`src/rtl/mem_bus_arbiter.sv`:
```
// Fetch/data arbiter for one single-port, variable-latency memory bus (data wins, fetch anti-starvation).
// Optional hung-access abort after TIMEOUT busy cycles: define ARB_TIMEOUT_EN.
module mem_bus_arbiter #(
  parameter int ADDR_W       = 32,
  parameter int DATA_W       = 32,
  parameter int STARVE_LIMIT = 4,
  parameter int TIMEOUT      = 64
) (
  input  logic                clk,
  input  logic                rst,
  input  logic                i_req,
  input  logic [ADDR_W-1:0]   i_addr,
  output logic                i_ack,
  output logic [DATA_W-1:0]   i_rdata,
  output logic                i_err,
  input  logic                d_req,
  input  logic                d_we,
  input  logic [ADDR_W-1:0]   d_addr,
  input  logic [DATA_W/8-1:0] d_sel,
  input  logic [DATA_W-1:0]   d_wdata,
  output logic                d_ack,
  output logic [DATA_W-1:0]   d_rdata,
  output logic                d_err,
  output logic                mem_ce,
  output logic                mem_we,
  output logic [ADDR_W-1:0]   mem_addr,
  output logic [DATA_W/8-1:0] mem_sel,
  output logic [DATA_W-1:0]   mem_wdata,
  input  logic                mem_ack,
  input  logic [DATA_W-1:0]   mem_rdata,
  output logic                stallreq_if,
  output logic                stallreq_mem
);

  localparam int SEL_W = DATA_W / 8;

  typedef enum logic [1:0] {
    IDLE   = 2'd0,
    BUSY_I = 2'd1,
    BUSY_D = 2'd2
  } state_t;

  state_t              r_state;
  state_t              w_nextState;
  logic [3:0]          r_starveCnt;
  logic                r_memCe;
  logic                r_memWe;
  logic [ADDR_W-1:0]   r_memAddr;
  logic [SEL_W-1:0]    r_memSel;
  logic [DATA_W-1:0]   r_memWdata;
  logic                r_iAck;
  logic                r_dAck;
  logic [DATA_W-1:0]   r_iRdata;
  logic [DATA_W-1:0]   r_dRdata;
  logic                w_iElig;
  logic                w_dElig;
  logic                w_grantI;
  logic                w_grantD;
  logic                w_done;
  logic                w_abort;
  logic                w_finish;

  assign i_ack        = r_iAck;
  assign d_ack        = r_dAck;
  assign i_rdata      = r_iRdata;
  assign d_rdata      = r_dRdata;
  assign mem_ce       = r_memCe;
  assign mem_we       = r_memWe;
  assign mem_addr     = r_memAddr;
  assign mem_sel      = r_memSel;
  assign mem_wdata    = r_memWdata;
  assign stallreq_if  = i_req & ~r_iAck;
  assign stallreq_mem = d_req & ~r_dAck;

`ifdef ARB_TIMEOUT_EN
  localparam int TMO_W = $clog2(TIMEOUT + 1);

  logic [TMO_W-1:0] r_tmoCnt;
  logic             r_iErr;
  logic             r_dErr;

  always_ff @(posedge clk or negedge rst) begin
    if (!rst) begin
      r_tmoCnt <= '0;
      r_iErr   <= 1'b0;
      r_dErr   <= 1'b0;
    end else begin
      r_tmoCnt <= (r_state == IDLE) ? '0 : r_tmoCnt + 1'b1;
      r_iErr   <= w_abort & (r_state == BUSY_I);
      r_dErr   <= w_abort & (r_state == BUSY_D);
    end
  end

  // A simultaneous mem_ack on the last allowed cycle still counts as a normal completion.
  assign w_abort = (r_state != IDLE) & ~mem_ack & (r_tmoCnt == TMO_W'(TIMEOUT - 1));
  assign i_err   = r_iErr;
  assign d_err   = r_dErr;
`else
  assign w_abort = 1'b0;
  assign i_err   = 1'b0;
  assign d_err   = 1'b0;
`endif

  always_ff @(posedge clk or negedge rst) begin
    if (!rst) r_state <= IDLE;
    else      r_state <= w_nextState;
  end

  // A request seen in the same cycle as its own ack is stale and never eligible.
  always_comb begin
    w_iElig     = i_req & ~r_iAck;
    w_dElig     = d_req & ~r_dAck;
    w_grantI    = 1'b0;
    w_grantD    = 1'b0;
    w_done      = 1'b0;
    w_finish    = 1'b0;
    w_nextState = r_state;
    case (r_state)
      IDLE: begin
        if (w_dElig && !(w_iElig && r_starveCnt == 4'(STARVE_LIMIT))) begin
          w_grantD    = 1'b1;
          w_nextState = BUSY_D;
        end else if (w_iElig) begin
          w_grantI    = 1'b1;
          w_nextState = BUSY_I;
        end
      end
      BUSY_I, BUSY_D: begin
        w_done   = mem_ack;
        w_finish = mem_ack | w_abort;
        if (w_finish) w_nextState = IDLE;
      end
      default: w_nextState = IDLE;
    endcase
  end

  always_ff @(posedge clk or negedge rst) begin
    if (!rst) begin
      r_memCe    <= 1'b0;
      r_memWe    <= 1'b0;
      r_memAddr  <= '0;
      r_memSel   <= '0;
      r_memWdata <= '0;
    end else if (w_grantD) begin
      r_memCe    <= 1'b1;
      r_memWe    <= d_we;
      r_memAddr  <= d_addr;
      r_memSel   <= d_sel;
      r_memWdata <= d_wdata;
    end else if (w_grantI) begin
      r_memCe    <= 1'b1;
      r_memWe    <= 1'b0;
      r_memAddr  <= i_addr;
      r_memSel   <= '1;
      r_memWdata <= '0;
    end else if (w_finish) begin
      r_memCe    <= 1'b0;
    end
  end

  always_ff @(posedge clk or negedge rst) begin
    if (!rst) begin
      r_iAck   <= 1'b0;
      r_dAck   <= 1'b0;
      r_iRdata <= '0;
      r_dRdata <= '0;
    end else begin
      r_iAck <= w_finish & (r_state == BUSY_I);
      r_dAck <= w_finish & (r_state == BUSY_D);
      if (w_done && r_state == BUSY_I)       r_iRdata <= mem_rdata;
      else if (w_abort && r_state == BUSY_I) r_iRdata <= '0;
      if (w_done && r_state == BUSY_D)       r_dRdata <= mem_rdata;
      else if (w_abort && r_state == BUSY_D) r_dRdata <= '0;
    end
  end

  // Counts data grants that a pending fetch had to sit through.
  always_ff @(posedge clk or negedge rst) begin
    if (!rst) begin
      r_starveCnt <= 4'd0;
    end else if (w_grantI || !i_req) begin
      r_starveCnt <= 4'd0;
    end else if (w_grantD && r_starveCnt < 4'(STARVE_LIMIT)) begin
      r_starveCnt <= r_starveCnt + 4'd1;
    end
  end

endmodule
```
`config.mk`:
```
export PLATFORM = asap7
export DESIGN_NAME = mem_bus_arbiter
export DESIGN_NICKNAME = d
export VERILOG_FILES = /design/src/rtl/mem_bus_arbiter.sv
export SDC_FILE = /design/constraint.sdc
export NUM_CORES = 1
export LEC_CHECK = 0
export BUFFER_PORTS_ARGS = -buffer_cell BUFx2_ASAP7_75t_R
export CORE_MARGIN = 1
export CORE_UTILIZATION = 45
export CORNER = TC
export DETAILED_ROUTE_END_ITERATION = 10
export MAX_ROUTING_LAYER = M5
export PLACE_DENSITY_LB_ADDON = 0.08
export SYNTH_ARGS = -nofsm -noshare
export SYNTH_HDL_FRONTEND = slang
export SYNTH_SLANG_ARGS = --single-unit
```
`constraint.sdc`:
```
# times in ps, capacitances in fF
create_clock -name clk -period 315 [get_ports clk]
set_input_delay 15.75 -clock clk [delete_from_list [all_inputs] [get_ports clk]]
set_output_delay 15.75 -clock clk [all_outputs]
set_load 1 [all_outputs]
```
`asap7_excerpts/config.mk`:
```
# Some lines of asap7/config.mk
# A value set with ?= is a default, which the design's own settings replace.
export DONT_USE_CELLS          = *x1p*_ASAP7* *xp*_ASAP7*
export DONT_USE_CELLS          += SDF* ICG*
export MIN_ROUTING_LAYER       ?= M2
export MIN_CLK_ROUTING_LAYER   ?= M4
export MAX_ROUTING_LAYER       ?= M7
```
`asap7_excerpts/tech.lef`:
```
# Some lines of asap7/lef/asap7_tech_1x_201209.lef
LAYER M1
  TYPE ROUTING ;
  DIRECTION VERTICAL ;
  PITCH 0.036 ;
  WIDTH 0.018 ;
END M1
LAYER M2
  TYPE ROUTING ;
  DIRECTION HORIZONTAL ;
  WIDTH 0.018 ;
  PITCH 0.045 0.036 ;
END M2
LAYER M3
  TYPE ROUTING ;
  DIRECTION VERTICAL ;
  PITCH 0.036 ;
  WIDTH 0.018 ;
END M3
LAYER M4
  TYPE ROUTING ;
  DIRECTION HORIZONTAL ;
  PITCH 0.048 ;
  WIDTH 0.024 ;
END M4
LAYER M5
  TYPE ROUTING ;
  DIRECTION VERTICAL ;
  PITCH 0.048 ;
  WIDTH 0.024 ;
END M5
LAYER M6
  TYPE ROUTING ;
  DIRECTION HORIZONTAL ;
  PITCH 0.064 ;
  WIDTH 0.032 ;
END M6
LAYER M7
  TYPE ROUTING ;
  DIRECTION VERTICAL ;
  PITCH 0.064 ;
  WIDTH 0.032 ;
  TYPE ROUTING ;
  DIRECTION VERTICAL ;
END M7
# Some lines of asap7/lef/asap7sc7p5t_28_R_1x_220121a.lef
SITE asap7sc7p5t
  CLASS CORE ;
  SIZE 0.054 BY 0.270 ;
END asap7sc7p5t
```
`asap7_excerpts/setRC.tcl`:
```
# Some lines of asap7/setRC.tcl
# Resistance in kohm and capacitance in fF, per um of wire. Final timing uses extracted values instead.
set_layer_rc -layer M2 -resistance 4.62311E-02 -capacitance 1.84542E-01
set_layer_rc -layer M3 -resistance 3.63251E-02 -capacitance 1.53955E-01
set_layer_rc -layer M4 -resistance 2.03083E-02 -capacitance 1.89434E-01
set_layer_rc -layer M5 -resistance 1.93005E-02 -capacitance 1.71593E-01
set_layer_rc -layer M6 -resistance 1.18619E-02 -capacitance 1.76146E-01
set_layer_rc -layer M7 -resistance 1.25311E-02 -capacitance 1.47030E-01
set_wire_rc -signal -resistance 3.23151E-02 -capacitance 1.73323E-01
set_wire_rc -clock -resistance 5.13971E-02 -capacitance 1.44549E-01
```
`asap7_excerpts/cells.lib`:
```
/* An excerpt, not the whole library; the values are those that the flow read. It holds, for a
   selection of cell families, the type with the most total area after synthesis of the first run.
   It also covers part of the worst setup path after synthesis of the first run. Delay tables are
   given for some arcs of that path, cut to the rows and columns near its slews and loads. Where
   several tables fit an arc's edges, the slowest sets its delay; tables that set no delay on this
   path are left out. All files have the units and conditions of the first. Everything else is left
   out. */
/* asap7/lib/NLDM/asap7sc7p5t_AO_RVT_TT_nldm_211120.lib.gz */
library (asap7sc7p5t_AO_RVT_TT_nldm_211120) {
  delay_model : table_lookup;
  capacitive_load_unit (1,ff);
  leakage_power_unit : "1pW";
  time_unit : "1ps";
  voltage_unit : "1V";
  nom_temperature : 25;
  nom_voltage : 0.7;
  operating_conditions (PVT_0P7V_25C) {
    process : 1;
    temperature : 25;
    voltage : 0.7;
  }
  cell (AO21x1_ASAP7_75t_R) {
    area : 0.08748;
    leakage_power () {
      value : 121.333;
    }
    pin (Y) {
      direction : output;
      function : "(A1 * A2) + (B)";
    }
    pin (A1) {
      direction : input;
      capacitance : 0.556025;
    }
    pin (A2) {
      direction : input;
      capacitance : 0.57002;
    }
    pin (B) {
      direction : input;
      capacitance : 0.570737;
    }
  }
}
/* asap7/lib/NLDM/asap7sc7p5t_INVBUF_RVT_TT_nldm_220122.lib.gz */
library (asap7sc7p5t_INVBUF_RVT_TT_nldm_211120) {
  lu_table_template (delay_template_7x7_x1) {
    variable_1 : input_net_transition;
    variable_2 : total_output_net_capacitance;
  }
  cell (BUFx2_ASAP7_75t_R) {
    area : 0.0729;
    pin (Y) {
      direction : output;
      function : "A";
      timing () {
        related_pin : "A";
        timing_sense : positive_unate;
        timing_type : combinational;
        cell_fall (delay_template_7x7_x1) {
          index_1 ("20, 40, 80");
          index_2 ("1.44, 2.88, 5.76");
          values ( \
            "23.8343, 26.8191, 32.0155", \
            "30.2713, 33.4216, 38.7057", \
            "39.1506, 42.5447, 48.1008" \
          );
        }
      }
    }
    pin (A) {
      direction : input;
      capacitance : 0.534279;
    }
  }
  cell (INVx1_ASAP7_75t_R) {
    area : 0.04374;
    leakage_power () {
      value : 51.1588;
    }
    pin (Y) {
      direction : output;
      function : "!A";
    }
    pin (A) {
      direction : input;
      capacitance : 0.619928;
    }
  }
}
/* asap7/lib/NLDM/asap7sc7p5t_OA_RVT_TT_nldm_211120.lib.gz */
library (asap7sc7p5t_OA_RVT_TT_nldm_211120) {
  lu_table_template (delay_template_7x7_x1) {
    variable_1 : input_net_transition;
    variable_2 : total_output_net_capacitance;
  }
  cell (OA211x2_ASAP7_75t_R) {
    area : 0.11664;
    pin (Y) {
      direction : output;
      function : "(A1 * B * C) + (A2 * B * C)";
      timing () {
        related_pin : "B";
        timing_sense : positive_unate;
        timing_type : combinational;
        when : "(A1 * A2 * C)";
        cell_fall (delay_template_7x7_x1) {
          index_1 ("5, 10, 20");
          index_2 ("1.44, 2.88, 5.76");
          values ( \
            "35.09, 39.0991, 45.5272", \
            "36.8354, 40.8781, 47.2683", \
            "40.1358, 44.159, 50.5925" \
          );
        }
      }
    }
    pin (A1) {
      direction : input;
      capacitance : 0.488092;
    }
    pin (A2) {
      direction : input;
      capacitance : 0.516908;
    }
    pin (B) {
      direction : input;
      capacitance : 0.393812;
    }
    pin (C) {
      direction : input;
      capacitance : 0.404454;
    }
  }
  cell (OAI21x1_ASAP7_75t_R) {
    area : 0.11664;
    pin (Y) {
      direction : output;
      function : "(!A1 * !A2) + (!B)";
      timing () {
        related_pin : "B";
        timing_sense : negative_unate;
        timing_type : combinational;
        when : "(!A1 * A2)";
        cell_fall (delay_template_7x7_x1) {
          index_1 ("5, 10, 20");
          index_2 ("2.88, 5.76, 11.52");
          values ( \
            "14.5718, 22.8155, 39.2879", \
            "16.1018, 24.424, 40.7615", \
            "19.373, 27.5656, 44.0847" \
          );
        }
      }
    }
    pin (A1) {
      direction : input;
      capacitance : 1.1124;
    }
    pin (A2) {
      direction : input;
      capacitance : 0.952497;
    }
    pin (B) {
      direction : input;
      capacitance : 1.25069;
    }
  }
}
/* asap7/lib/NLDM/asap7sc7p5t_SEQ_RVT_TT_nldm_220123.lib */
library (asap7sc7p5t_SEQ_RVT_TT_nldm_220123) {
  lu_table_template (delay_template_7x7) {
    variable_1 : input_net_transition;
    variable_2 : total_output_net_capacitance;
  }
  cell (DFFASRHQNx1_ASAP7_75t_R) {
    area : 0.37908;
    leakage_power () {
      value : 288.555;
    }
    pin (QN) {
      direction : output;
      function : "IQN";
      timing () {
        related_pin : "CLK";
        timing_sense : non_unate;
        timing_type : rising_edge;
        cell_rise (delay_template_7x7) {
          index_1 ("5, 10, 20");
          index_2 ("1.44, 2.88, 5.76, 11.52");
          values ( \
            "56.4726, 65.0016, 79.1087, 103.387", \
            "58.1956, 66.7304, 80.8384, 105.117", \
            "61.5683, 70.0939, 84.197, 108.496" \
          );
        }
      }
    }
    pin (CLK) {
      direction : input;
      capacitance : 0.462899;
    }
    pin (D) {
      direction : input;
      capacitance : 0.561679;
    }
    pin (RESETN) {
      direction : input;
      capacitance : 0.73979;
    }
    pin (SETN) {
      direction : input;
      capacitance : 1.07945;
    }
    ff (IQN,IQNN) {
      clear : "!SETN";
      clocked_on : "CLK";
      next_state : "!D";
      preset : "!RESETN";
    }
  }
}
/* asap7/lib/NLDM/asap7sc7p5t_SIMPLE_RVT_TT_nldm_211120.lib.gz */
library (asap7sc7p5t_SIMPLE_RVT_TT_nldm_211120) {
  lu_table_template (delay_template_7x7_x1) {
    variable_1 : input_net_transition;
    variable_2 : total_output_net_capacitance;
  }
  cell (AND2x4_ASAP7_75t_R) {
    area : 0.1458;
    pin (Y) {
      direction : output;
      function : "(A * B)";
      timing () {
        related_pin : "B";
        timing_sense : positive_unate;
        timing_type : combinational;
        cell_rise (delay_template_7x7_x1) {
          index_1 ("20, 40, 80");
          index_2 ("2.88, 5.76");
          values ( \
            "23.3771, 26.9482", \
            "28.2726, 31.9331", \
            "34.775, 38.4717" \
          );
        }
      }
    }
    pin (A) {
      direction : input;
      capacitance : 1.02282;
    }
    pin (B) {
      direction : input;
      capacitance : 0.986417;
    }
  }
  cell (OR4x1_ASAP7_75t_R) {
    area : 0.10206;
    pin (Y) {
      direction : output;
      function : "(A) + (B) + (C) + (D)";
      timing () {
        related_pin : "D";
        timing_sense : positive_unate;
        timing_type : combinational;
        cell_fall (delay_template_7x7_x1) {
          index_1 ("20, 40");
          index_2 ("0.72, 1.44");
          values ( \
            "39.549, 43.6281", \
            "42.9612, 47.0284" \
          );
        }
      }
    }
    pin (A) {
      direction : input;
      capacitance : 0.596175;
    }
    pin (B) {
      direction : input;
      capacitance : 0.551855;
    }
    pin (C) {
      direction : input;
      capacitance : 0.547777;
    }
    pin (D) {
      direction : input;
      capacitance : 0.567232;
    }
  }
}
```
# Yosys cells after proc, flatten, opt, wreduce, memory -nomap -nowiden
# Index checks and enable logic that the tools add are counted.
# op_classes
multipliers	0
mux	25
n_div	0
bitwise_logic	6
add_sub_neg	1
n_reduce_logical	14
n_eq_ne	5
shifts	0
n_lt_le_gt_ge	1
# op_table
cell	n
two-way mux 32 bit	6
two-way mux 4 bit	4
two-way mux 1 bit	11
two-way mux 2 bit	3
logical AND 1 bit	5
adder 4 x 1 -> 4 bit, second input constant	1
AND 1 bit	4
equality test 4 x 3 -> 1 bit, second input constant	1
< comparator 4 x 3 -> 1 bit, second input constant	1
one-hot mux 2 bit (2 select lines)	1
nonzero test 2 bit	2
inequality test 3 bit, second input constant	1
nonzero test 3 bit	1
equality test 2 x 1 -> 1 bit, second input constant	1
equality test 2 bit, second input constant	1
zero test 1 bit	2
zero test 2 bit	1
inequality test 2 bit, second input constant	1
NOT 1 bit	2
AND reduction 2 bit	1
OR reduction 2 bit	1
logical OR 1 bit	1
# totals
regBits	142
mem_bits_ro	0
ramBits	0
input_bits	138
output_inout_bits	140
word_cells	63
latch_bits	0
mem_count	0

# Longest topological paths before layout
# Gate-level depths: netlist of the first run.
# depth
ltp_word	10
mapped_depth	7
ltp_nobuf	5

# Worst setup path after synthesis of the first run
# OpenSTA, ideal clock, no wires.
# synth_timing
path_kind	register to register
from	register r_state[0]
to	register r_memAddr[10] (netlist: mem_addr[10])
synth_period_minus_slack_ps	244.4
path_stages_with_launch	6
slack_ps	70.6
setup_ps	8.5
arrival_ps	235.9
n_path_buf	1
cell_sequence	DFFASRHQNx1 -> AND2x4 -> OAI21x1 -> BUFx2 -> OR4x1 -> OA211x2
# synth_via
elab_chain_len	3
elab_cells_between_ends	5
classes_between	mux: 3; reduce/logical: 2
# synth_rtl
element	line_no	rtl
from (decl)	43	state_t r_state;
from (signal assigned)	106	else r_state <= w_nextState;
zero test 2 bit *	118	case (r_state)
two-way mux 1 bit	118	
two-way mux 32 bit / nonzero test 2 bit (equally long branches)	--	
to (signal assigned)	147	r_memAddr <= d_addr;
to (signal assigned)	153	r_memAddr <= i_addr;
to (decl)	48	logic [ADDR_W-1:0] r_memAddr;
# Every way passes the cells marked *; elsewhere a longest branch is shown, timed or not.
# A chain may end at the register's enable or synchronous reset.

# Worst setup path in the final report of the first run
# layout_timing
from	register r_iAck (netlist: i_ack)
to	register r_memAddr[16] (netlist: mem_addr[16])
# layout_via
elab_chain_len	8
elab_cells_between_ends	12
classes_between	mux: 6; bitwise: 2; reduce/logical: 4
# layout_rtl
element	line_no	rtl
from (decl)	51	logic r_iAck;
from (signal assigned)	168	r_iAck <= w_finish & (r_state == BUSY_I);
NOT 1 bit *	111	w_iElig = i_req & ~r_iAck;
AND 1 bit *	111	
logical AND 1 bit	120	if (w_dElig && !(w_iElig && r_starveCnt == 4'(STARVE_LIMIT))) begin
zero test 1 bit	120	
logical AND 1 bit	120	
two-way mux 1 bit	120	
two-way mux 1 bit	118	
two-way mux 32 bit / nonzero test 2 bit (equally long branches)	--	
# Marks and branches as above.

# The excerpt's cells in the synthesized netlist of the first run
# synth_cells_by_type
cell_type	n	area_um2
DFFASRHQNx1	142	53.829
INVx1	148	6.474
AO21x1	65	5.686
OA211x2	34	3.966
OR4x1	32	3.266
BUFx2	31	2.260
AND2x4	3	0.437
OAI21x1	1	0.117
types not in the excerpt (19)	205	19.916
total	661	95.951

# Slew, load and delay along the worst setup path after synthesis of the first run
# OpenSTA, ideal clock, no wires.
# synth_path_start
path_kind	register to register
launch_clock_arrival_ps	0.0
# synth_arcs
cell_type	pins	edge_in_out	input_slew_ps	fanout	load_fF	cell_delay_ps	out_arrival_ps
DFFASRHQNx1	CLK->QN	rise->rise	0.0	7	4.48	71.1	71.1
AND2x4	B->Y	rise->rise	52.6	3	3.23	30.8	101.9
OAI21x1	B->Y	rise->fall	13.6	8	5.04	23.5	125.4
BUFx2	A->Y	fall->fall	36.2	10	5.67	37.3	162.6
OR4x1	D->Y	fall->fall	23.8	1	0.39	38.3	201.0
OA211x2	B->Y	fall->fall	11.7	1	0.56	34.9	235.9
# synth_capture
arrival_ps	235.9
required_time_ps	306.5
slack_ps	70.6

==> impl_summary.md, run 1 <==
Run status
The flow ran to the end, and the final reports show no timing, DRC or antenna violations.

Die
The floorplan core area is 208 um^2. The floorplan has 53 rows. The horizontal die dimension is about 17 um. The initial utilization of the core area, before any placement, comes to 46.2%. The top-level I/O count is 278. The height of the chip is 16.6 um. The die covers 276 um^2.

GRT
The M2 layer usage reported by global route is 24.0%. The pin count of the biggest net entering global routing is 70. The via count of the first global-routing pass is 7968. The layer flagged by global routing as most heavily used is M2. The M3 track utilization from global routing is 21.2%.

Global routing consumed, on the M4 layer, 4.15% of the routing resources. The first global-routing pass estimated 3960 um of wire. The total congestion overflow after global routing is 0. The total global routing track utilization is about 14%.

Worst setup path
At the worst endpoint, the arrival time is 378 ps. The largest driver fanout on the critical path is 33. Counting cells, the worst reg-to-reg path comes to 6.

Among cell families on the critical path, the largest total delay comes from simple AND/OR/NAND/NOR gates. The endpoint identified for the worst register-to-register timing path is mem_addr[16]$_DFFE_PN0P_. The critical path is of the register to register type.

The library cell contributing the largest single delay on the critical path is DFFASRHQNx1_ASAP7_75t_R. The critical path goes through NAND2x2 > INVx4 > AND5x2 > OR4x1 > OA211x2 > BUFx2. Together, buffers and inverters on the worst path number 2. The critical path required time is 391 ps. In this run the critical register-to-register path is launched from i_ack$_DFF_PN0_. The worst setup path is captured at a register. The kind of start point of the critical path is a register. The delay of the slowest cell on the worst path is 69 ps. The internal reg-to-reg setup slack is 13 ps.

Clocking
TritonCTS built the clock tree. For the worst-skew pair, the clock arrives at the later sink with an insertion delay of between 80 and 90 ps. The clock passes through at most 2 buffers.

Once the clock tree was built, the setup fixing pass inserted 0 buffers. CTS saw 142 sinks. The clock input transition at the sequential cells of the worst setup and hold paths is between 15 and 20 ps. The level count of the clock H-tree is 4. The total clock buffers created by CTS is 17. CTS placed an instance of BUFx4_ASAP7_75t_R at the clock tree root.

Final layout
The final layout contains 1596 nets. Summing all flip-flop and latch instances after layout gives 53.8 um^2. The area growth from synthesis to layout is 63.6%. With fillers left out, the area of the finished cells amounts to 157 um^2. After filler insertion, the fill cell instance count of the layout stands at between 1000 and 1500. The share of post-route cells with drive strength above 1 is a little over half.

In the final layout, the multi-input gates occupy approximately 31 um^2. The number of antenna diodes in the final layout is 0. The share of the core filled with cells is 75.5%.

Place
The count of buffers added on input and output ports is roughly 280. The congestion estimate from routability-driven global placement came to 0.589. The HPWL after detailed placement is 1640 um. The post-detailed-placement cell area is 123 um^2.

The setup slack after placement is 44.7 ps.

Synthesis
The post-synthesis cell type count is 27. Averaged over all synthesized cells, the footprint is 0.145 um^2. The count of mapped cells out of synthesis is 661. The area share of the largest cell type after synthesis is 56.1%.

After synthesis, flip-flops and latches occupy approximately 56% of the total area. The main flop type after synthesis is DFFASRHQNx1_ASAP7_75t_R. The synthesis-stage register bit count is 142.

The count of synthesis-stage warnings from yosys is 1. In the synthesized netlist, the cells that appear most often are INVx1_ASAP7_75t_R, DFFASRHQNx1_ASAP7_75t_R, AO21x1_ASAP7_75t_R, NOR2x1_ASAP7_75t_R, NAND2x1_ASAP7_75t_R. The mapped netlist covers approximately 96 um^2.

After synthesis, the cell types taking the most area are DFFASRHQNx1_ASAP7_75t_R, INVx1_ASAP7_75t_R, AO21x1_ASAP7_75t_R. The cell taking the most area after synthesis is DFFASRHQNx1_ASAP7_75t_R. The async set-reset flop share out of synthesis is 100%. INVx1_ASAP7_75t_R is the most common cell in the netlist.

Timing
The tightest slew margin relative to the limit is between 20% and 30%. The smallest clock period supported by the final layout is computed as slightly above 300 ps. The period utilization is 95.8%. Across all setup checks in the final design, the least slack found is 13.1 ps. Setup repair after global routing left no endpoint under its margin. Static timing analysis puts the maximum clock frequency at 3.31 GHz. The max-slew violation total from the final report is 0. The hold violation total from the final report is 0. Setup total negative slack on the finished layout was measured at 0 ps. The actual transition at the worst max-transition pin is 254 ps. The final setup violation count is 0. Clock skew on the completed layout was measured at ~5.4 ps.

Drt
In the routed layout, each cell is associated on average with a via count of 5.88. After detailed routing, the total wire length is 2700 um. The count of routing violations after the opening detailed-route iteration is 215. Summing over every cut layer, the via total after detailed routing is 9274. Dividing the detail-routed wire length by the instance count gives 1.71 um.

The pre-antenna-repair detailed-routing pass consisted of 4 iterations. The final antenna-violating net count is 0. For this run, design rule violations remaining after detail routing come to 0.

Hold path
The worst hold path begins at mem_rdata[25]. The end of the worst hold path is d_rdata[25]$_DFFE_PN0P_. Along the worst hold path, the cell count comes to 5. In this run the worst hold path is classified as input pin to register.

Power
The peak ir drop on the vdd network is 6630 uV. The cell leakage power is 110 nW. The total power per unit cell area is 19800 mW/mm^2.

Flow run
The count of max-cap constraint violations is 0.
-- state kept, by name (all words and copies together), names as in the netlist --
signal	count
mem_addr	32
d_rdata	32
r_state	2
mem_we	1
i_rdata	32
mem_sel	4
i_ack	1
mem_ce	1
mem_wdata	32
r_starveCnt	4
d_ack	1
-- worst max-delay path by stage --
stage	slack, ps	to	depth (start not counted)	startpoint
CTS	40	mem_addr[6]$_DFFE_PN0P_	5	r_state[0]$_DFFE_PN0P_
global placement	45	r_state[0]$_DFFE_PN0P_	5	i_ack$_DFF_PN0_
finish	13	mem_addr[16]$_DFFE_PN0P_	6	i_ack$_DFF_PN0_
global route	7	mem_addr[4]$_DFFE_PN0P_	6	r_state[0]$_DFFE_PN0P_
floorplan	71	mem_addr[10]$_DFFE_PN0P_	5	r_state[0]$_DFFE_PN0P_
detailed placement	45	r_starveCnt[0]$_DFFE_PN0P_	5	r_state[0]$_DFFE_PN0P_
-- placed cells by master, fill, tap and decap left out, drive strengths merged --
| master | n |
|---|---|
| AO21 | 65 |
| OR4 | 32 |
| AND2 | 3 |
| OA211 | 34 |
| OAI21 | 1 |
| AO32 | 34 |
| TIEHI | 142 |
| TIELO | 2 |
| NAND2 | 36 |
| OR2 | 32 |
| INV | 159 |
| XNOR2 | 2 |
| CKINVDC | 3 |
| OA21 | 1 |
| AND3 | 6 |
| AOI22 | 4 |
| DFFASRHQN | 142 |
| AND5 | 1 |
| BUF | 702 |
| NOR2 | 65 |
| OR5 | 1 |
| AND4 | 3 |
| OR3 | 1 |
-- what timing repair did --
| item | CTS | global route |
|---|---|---|
| endpoints found under the hold margin | 189 | 55 |
| resized for setup | 0 | 0 |
| hold buffers | 237 | 158 |
-- routing by layer --
layer | up-vias | wire length (um)
M7 | - | 0
M6 | 0 | 0
M5 | 0 | 152
M4 | 170 | 291
M3 | 692 | 1350
M2 | 4838 | 901
M1 | 3574 | -
-- logic make-up (layout without fill, tap and decap cells) --
| kind of cell | Yosys count | count (layout) | synth area share [%] |
|---|---|---|---|
| AO/OA/AOI/OAI | 139 | 139 | 15.0 |
| XOR/XNOR | 2 | 2 | 0.334 |
| buffers and inverters | 196 | 864 | 11.0 |
| flip-flops | 142 | 142 | 56.1 |
| other | 2 | 144 | 0.0912 |
| AND/OR/NAND/NOR | 180 | 180 | 17.4 |
-- where the power goes --
group          total (mW)  internal, mW  leakage, nW  switching (mW)
Sequential           1.08         0.906         24.6           0.172
Clock               0.489         0.252         6.78           0.237
Combinational        1.54         0.876         78.2           0.667
Total                3.11          2.03          110            1.08
-- through the flow --
step                total power [mW]  hold slack, ps  cells
floorplan                       1.92           -5.41    803
global placement                2.29            38.2   1150
detailed placement              2.30            38.5   1150
CTS                             2.97           -46.7   1419
global route                    3.22           0.448   1577
finish                          3.11            4.18   1577
-- area by class of cell --
cell class / count / area share, %
clock buffers: 19 / 2.24
well taps: 106 / 1.97
tie cells: 144 / 4.01
clock inverters: 13 / 1.24
multi-input cells: 321 / 20.0
inverters: 149 / 4.18
repair buffers: 683 / 32.0
flip-flops and latches: 142 / 34.3
-- worst reg2reg max path, delay by kind of cell, from the launching register on --
kind | cells | stage delay, ps
AOI/OAI and AO/OA | 1 | 37
and+or+nand+nor | 3 | 157
DFF | 1 | 69
buffers and inverters | 2 | 32
Power figures use the tool's default switching activity.
==> inputs of run 2 (changes only) <==
--- a/config.mk
+++ b/config.mk
@@ -9,6 +9,7 @@
 export CORE_MARGIN = 1
 export CORE_UTILIZATION = 45
 export CORNER = TC
+export CTS_BUF_LIST = BUFx4_ASAP7_75t_R BUFx8_ASAP7_75t_R BUFx16f_ASAP7_75t_R
 export DETAILED_ROUTE_END_ITERATION = 10
 export MAX_ROUTING_LAYER = M5
 export PLACE_DENSITY_LB_ADDON = 0.08
==> run 2 against run 1 <==
  * The run now ends with negative hold slack unresolved
  * Register-to-register slack about the same
  * Clock power increased by 35%
  * Sequential share of layout area decreased by 2.3 points
  * Critical endpoint is now mem_addr[17]$_DFFE_PN0P_
  * Largest cell class is now buffers
==> impl_summary.md, run 2 (synthesized netlist as in run 1, its figures left out) <==
Run status
Status: finished with violations (was completed). The final reports fail on negative hold slack.

Drt
The number of vias in the routed layout came to 10114 (was 9274). The number of detailed-routing iterations run before antenna repair was 4 (unchanged). The post-detailed-route via-to-cell ratio is 5.93 (was 5.88). The number of DRC violations after detailed routing is 0 (unchanged). The total routed wire length on the M2 layer was 931 um (was 901 um). The routed length on M4 is 348 um (was 291 um). The highest metal layer with signal wires is M5 (unchanged). The detailed-routed wire length on M3 is 1560 um (was 1350 um). The detailed-route wire length per cell was 1.76 um (was 1.71 um).

The final antenna-violating net count is 0 (unchanged). The count of routing violations after the opening detailed-route iteration is 217 (was 215). The routed wire length is 3000 um (was 2700 um).

Place
The weighted congestion reported at the end of routability-driven placement came to 0.589 (unchanged). The post-detailed-placement half-perimeter wirelength is 1640 um (unchanged). The count of buffers from port buffering was 275 (unchanged).

The placed instance count is 1150 (unchanged). The setup slack after placement is 44.7 ps (unchanged). The post-detailed-placement cell area is 123 um^2 (unchanged).

Worst setup path
The type of the worst setup path is register to register (unchanged). The buffering stage count on the worst path with inverters included was 2 (unchanged). The library cell contributing the largest single delay on the critical path is DFFASRHQNx1_ASAP7_75t_R (unchanged). The delay of the slowest cell on the worst path was 68 ps (was 69 ps). The largest driver fanout on the critical path was 33 (unchanged).

The signal arrival time at the worst endpoint came to 397 ps (was 378 ps). The kind of start point of the critical path is a register (unchanged). Ordered cell list for the critical path: NAND2x2 > INVx4 > AND5x2 > OR4x1 > BUFx2 > OA211x2 (was NAND2x2 > INVx4 > AND5x2 > OR4x1 > OA211x2 > BUFx2). The endpoint class of the critical path is a register (unchanged).

The critical path required time is 410 ps (was 391 ps). The cell family with the largest share of critical-path delay was simple AND/OR/NAND/NOR gates (unchanged).

Final layout
The growth of design area from synthesis to finish is 75.4% (was 63.6%). The area of combinational cells with multiple inputs is 31.5 um^2 (unchanged). The share of the core filled with cells is 81.0% (was 75.5%). The final cell count without fillers is 1706 (was 1577). The number of diodes is 0 (unchanged). The leading cell type in the layout, fill and taps excluded was BUFx2_ASAP7_75t_R (unchanged). The register cell area after layout came to 53.8 um^2 (unchanged).

Top library cells by usage in the layout, fill and taps aside: BUFx2_ASAP7_75t_R, INVx1_ASAP7_75t_R, DFFASRHQNx1_ASAP7_75t_R, TIEHIx1_ASAP7_75t_R (unchanged). The final layout net count is 1725 (was 1596). The share of post-route cells with drive strength above 1 came to 57.4% (was 53.7%). The filler cell count in the final layout came to 853 (was 1021). The post-layout instance area is 168 um^2 (was 157 um^2).

Clocking
The worst-case clock buffer depth came to 2 (unchanged). The clock tree from TritonCTS is done (unchanged). The source-to-sink clock delay at the later pin of the worst-skew pair came to 105 ps (was 83 ps). The total setup buffers inserted after CTS is 0 (unchanged). The total clock buffers created by CTS is 17 (unchanged). The buffer cell driving the clock tree root is BUFx4_ASAP7_75t_R (unchanged). The level count of the clock H-tree is 4 (unchanged).

The count of clock tree sinks was 142 (unchanged). The clock input transition at the sequential cells of the worst setup and hold paths came to 14 ps (was 18 ps). The count of instances resized after the clock tree is built is 0 (unchanged).

Power
The cell leakage power is 124 nW (was 110 nW). The peak ir drop on the vdd network is 7740 uV (was 6630 uV). The total power per unit cell area is 19400 mW/mm^2 (was 19800 mW/mm^2).

The total power after layout came to 3.27 mW (was 3.11 mW).

Timing
The hold violation total from the final report is 25 (was 0). The period utilization is 95.9% (was 95.8%). The post-layout worst setup margin is 12.8 ps (was 13.1 ps). The max-slew violation total from the final report is 0 (unchanged). The final clock skew is 6.75 ps (was 5.37 ps). The total negative slack for setup checks is 0 ps (unchanged). The timing-limited maximum frequency is 3.31 GHz (about the same). The final setup violation count is 0 (unchanged). The clock period minus final worst setup slack was 302 ps (about the same). The actual transition at the worst max-transition pin is 235 ps (was 254 ps).

The tightest slew margin relative to the limit is 26.4% (was 20.6%). The final-layout worst hold slack is -36.5 ps (was 4.18 ps). Setup repair after global routing missed its margin: no (unchanged).

GRT
The total congestion overflow after global routing is 0 (unchanged). The via count of the first global-routing pass was 8005 (was 7968). The total global routing track utilization was 14.4% (was 14.2%). The global-route wire length before repair was 3980 um (was 3960 um).

The pin count of the biggest net entering global routing is 70 (unchanged).

Die
The height of the chip is 16.6 um (unchanged). The top-level I/O count is 278 (unchanged). The horizontal die dimension is 16.6 um (unchanged).

The effective utilization at floorplan came to 46.2% (unchanged). The placement row count is 53 (unchanged). The floorplan core area is 208 um^2 (unchanged). The area of the die is 276 um^2 (unchanged).

Hold path
The path category of the worst min-delay check was input pin to register (unchanged).

Flow run
The count of max-cap constraint violations is 0 (unchanged).
run 2: cell types whose count changed in the layout (fill, tap and decap cells not counted), sizes merged:
cell	previous run	this run
BUF	702	831
run 2: tightest hold or removal path, cell delays in order:
cell and delay, ps:
BUFx2_ASAP7_75t_R 15, OR2x2_ASAP7_75t_R 21, OA211x2_ASAP7_75t_R 30
run 2: report_power, final:
part | switching, mW | internal [mW]
registers | 0.177 | 0.907
logic | 0.673 | 0.856
clock network | 0.267 | 0.394
total | 1.12 | 2.16
run 2: per-layer routing:
layer	global-route usage, %	up-vias
M1	-	3832
M2	23.9	5237
M3	21.2	853
M4	4.21	192
M5	5.36	0
M6	-	0
M7	-	-
run 2: final cells by class:
type,count,area share (%)
inverter,149,3.90
tie,144,3.74
clock inverter,13,1.15
tap,106,1.84
sequential,142,32.0
clock buffer,19,3.23
timing repair buffer,812,35.5
multi-input combinational,321,18.7
run 2: path summary, 6_finish.rpt:
check / startpoint / end / slack [ps] / cells after the start
setup / recovery: i_ack$_DFF_PN0_ / mem_addr[17]$_DFFE_PN0P_ / 13 / 6
hold / removal: i_addr[24] / mem_addr[24]$_DFFE_PN0P_ / -36 / 3
setup reg to reg: i_ack$_DFF_PN0_ / mem_addr[17]$_DFFE_PN0P_ / 13 / 6
hold reg to reg: mem_ce$_DFFE_PN0P_ / mem_ce$_DFFE_PN0P_ / 67 / 2
max in group asynchronous: rst / mem_wdata[24]$_DFFE_PN0P_ / 231 / 5
min in group asynchronous: rst / i_rdata[30]$_DFFE_PN0P_ / 4 / 6
run 2: timing repair:
| action | in CTS | in global routing |
|---|---|---|
| hold endpoints to repair | 245 | 97 |
| endpoints found under the setup margin | 0 | 0 |
| hold buffers | 237 | 287 |
==> inputs of run 3 (changes only) <==
==> constraint.sdc (replaced) <==
# times in ps, capacitances in fF
create_clock -name clk -period 315 [get_ports clk]
set_input_delay 31.5 -clock clk [delete_from_list [all_inputs] [get_ports clk]]
set_output_delay 31.5 -clock clk [all_outputs]
set_load 1 [all_outputs]
==> run 3 against run 2 <==
  * The run now ends clean
  * First-iteration DRC count grew 12%
  * Wire length shrank 5.4%
  * Via count fell by 5.1%
  * Hold slack improved by 40 ps
==> impl_summary.md, run 3 (synthesized netlist as in run 1, its figures left out) <==
Place
The count of buffers from port buffering came to 275 (unchanged). The post-detailed-placement cell area is 123 um^2 (about the same). The weighted congestion reported at the end of routability-driven placement is 0.578 (was 0.589). The post-detailed-placement half-perimeter wirelength is 1620 um (was 1640 um). The placed instance count was 1150 (unchanged). The setup slack after placement is 42.3 ps (was 44.7 ps).

Run status
Status: completed (was finished with violations).

Drt
The routed wire length is 2840 um (was 3000 um). The post-detailed-route via-to-cell ratio is 5.88 (was 5.93). The number of DRC violations after detailed routing is 0 (unchanged). The count of routing violations after the opening detailed-route iteration is 244 (was 217). The number of vias in the routed layout is 9599 (was 10114). The number of detailed-routing iterations run before antenna repair is 4 (unchanged).

The final antenna-violating net count is 0 (unchanged). The detailed-route wire length per cell is 1.74 um (was 1.76 um).

Worst setup path
The startpoint of the worst register-to-register path is i_ack$_DFF_PN0_ (unchanged). The signal arrival time at the worst endpoint is 397 ps (about the same). Ordered cell list for the critical path: NAND2x2 > INVx4 > AND5x2 > OR4x1 > OA211x2 > BUFx2 (was NAND2x2 > INVx4 > AND5x2 > OR4x1 > BUFx2 > OA211x2). The type of the worst setup path is register to register (unchanged). The kind of start point of the critical path is a register (unchanged).

The endpoint of the lowest-slack register-to-register path is mem_addr[13]$_DFFE_PN0P_ (was mem_addr[17]$_DFFE_PN0P_). The buffering stage count on the worst path with inverters included was 2 (unchanged). The endpoint class of the critical path is a register (unchanged). The library cell contributing the largest single delay on the critical path is DFFASRHQNx1_ASAP7_75t_R (unchanged). The internal reg-to-reg setup slack is 14 ps (was 13 ps). The largest driver fanout on the critical path is 33 (unchanged). The cell family with the largest share of critical-path delay is simple AND/OR/NAND/NOR gates (unchanged). The delay of the slowest cell on the worst path is 71 ps (was 68 ps). The critical path depth in cells was 6 (unchanged). The number of cells traversed by the worst register-to-register path is 6 (unchanged).

The critical path required time is 411 ps (was 410 ps).

Power
The switching share of power is 33.7% (was 34.1%). The cell leakage power is 117 nW (was 124 nW). The total power after layout came to 3.27 mW (about the same). The peak ir drop on the vdd network is 6260 uV (was 7740 uV).

The relative contribution of the clock network to total power is 19.5% (was 20.2%). The fraction of power consumed by combinational cells is 47.4% (was 46.7%). The sequential group share of total power was 33.1% (about the same). The total internal power came to 2.16 mW (about the same). The total power per unit cell area is 20100 mW/mm^2 (was 19400 mW/mm^2). The net switching power is 1.10 mW (was 1.12 mW).

Timing
The hold violation total from the final report was 0 (was 25). The total negative slack for setup checks is 0 ps (unchanged). The final setup violation count is 0 (unchanged).

The period utilization is 95.5% (was 95.9%). The tightest slew margin relative to the limit was 48.5% (was 26.4%). The actual transition at the worst max-transition pin is 165 ps (was 235 ps). The post-layout worst setup margin was 14.1 ps (was 12.8 ps). The final-layout worst hold slack is 3.59 ps (was -36.5 ps).

The timing-limited maximum frequency was 3.32 GHz (was 3.31 GHz). The final clock skew is 5.99 ps (was 6.75 ps). The clock period minus final worst setup slack came to 301 ps (was 302 ps). Setup repair after global routing missed its margin: no (unchanged). The max-slew violation total from the final report is 0 (unchanged).

Final layout
The share of post-route cells with drive strength above 1 is 55.4% (was 57.4%). Top library cells by usage in the layout, fill and taps aside: BUFx2_ASAP7_75t_R, INVx1_ASAP7_75t_R, DFFASRHQNx1_ASAP7_75t_R, TIEHIx1_ASAP7_75t_R (unchanged). The number of diodes is 0 (unchanged). The leading cell type in the layout, fill and taps excluded is BUFx2_ASAP7_75t_R (unchanged). The final layout net count is 1653 (was 1725). The share of the core filled with cells is 78.2% (was 81.0%).

The post-layout instance area is 163 um^2 (was 168 um^2). The final cell count without fillers came to 1633 (was 1706). The growth of design area from synthesis to finish was 69.4% (was 75.4%).

Hold path
The start point of the worst min-delay path is d_req (was i_addr[24]). The path category of the worst min-delay check is input pin to register (unchanged). The number of cells on the worst hold path is 4 (was 3). The end of the worst hold path is r_state[1]$_DFFE_PN0P_ (was mem_addr[24]$_DFFE_PN0P_).

Die
The placement row count is 53 (unchanged). The effective utilization at floorplan was 46.2% (unchanged). The top-level I/O count was 278 (unchanged). The height of the chip is 16.6 um (unchanged).

The area of the die was 276 um^2 (unchanged). The horizontal die dimension is 16.6 um (unchanged). The floorplan core area is 208 um^2 (unchanged).

Clocking
The count of clock tree sinks was 142 (unchanged). The clock input transition at the sequential cells of the worst setup and hold paths was 14 ps (about the same). The total clock buffers created by CTS is 17 (unchanged). The source-to-sink clock delay at the later pin of the worst-skew pair is 105 ps (about the same). The worst-case clock buffer depth is 2 (unchanged). The clock tree from TritonCTS is done (unchanged).

The buffer cell driving the clock tree root is BUFx4_ASAP7_75t_R (unchanged). The level count of the clock H-tree is 4 (unchanged).

GRT
The via count of the first global-routing pass is 8183 (was 8005). The total global routing track utilization is 14.6% (was 14.4%). The total congestion overflow after global routing is 0 (unchanged).

The global-route wire length before repair is 4030 um (was 3980 um). The pin count of the biggest net entering global routing is 77 (was 70).

Flow run
The count of max-cap constraint violations was 0 (unchanged).
-- run 3: layout make-up --
class	count	area, um^2
inverter	149	6.56
clock inverter	13	1.33
sequential	142	53.8
tap	106	3.09
timing repair buffer	740	54.7
clock buffer	18	5.34
fill	937	45.3
multi-input combinational	321	31.5
tie	144	6.30
-- run 3: worst max-delay path by stage --
stage | slack (ps) | to | from
global route | 3 | mem_addr[5]$_DFFE_PN0P_ | r_state[0]$_DFFE_PN0P_
floorplan | 71 | mem_addr[10]$_DFFE_PN0P_ | r_state[0]$_DFFE_PN0P_
global placement | 47 | r_state[0]$_DFFE_PN0P_ | i_ack$_DFF_PN0_
detailed placement | 42 | mem_addr[10]$_DFFE_PN0P_ | i_ack$_DFF_PN0_
CTS | 38 | mem_addr[21]$_DFFE_PN0P_ | i_ack$_DFF_PN0_
finish | 14 | mem_addr[13]$_DFFE_PN0P_ | i_ack$_DFF_PN0_
-- run 3: what timing repair did --
action                                 in CTS  in global routing
endpoints found under the hold margin     196                 91
setup buffers                               0                  0
hold buffers                              239                213
-- run 3: power groups by stage --
stage | Combinational [mW] | Sequential (mW) | Clock (mW)
2_1_floorplan | 0.855 | 1.06 | 0
3_5_place_dp | 1.22 | 1.08 | 0
5_1_grt | 1.62 | 1.10 | 0.662
4_1_cts | 1.39 | 1.08 | 0.644
6_report | 1.55 | 1.08 | 0.638
3_3_place_gp | 1.21 | 1.08 | 0
-- run 3: worst min-delay path: cells and delay by family --
family / cells / cell delay [ps]
AO/OA/AOI/OAI: 1 / 27
AND/OR/NAND/NOR: 1 / 27
buffers and inverters: 2 / 35
-- run 3: routing by layer --
metal | global-route usage [%] | routed length, um | share of wire (%) | vias up
M2 | 24.3 | 923 | 32 | 4973
M7 | - | 0 | 0 | -
M1 | - | - | - | 3687
M3 | 22.1 | 1440 | 51 | 761
M4 | 4.01 | 318 | 11 | 178
M5 | 5.08 | 161 | 5.7 | 0
M6 | - | 0 | 0 | 0
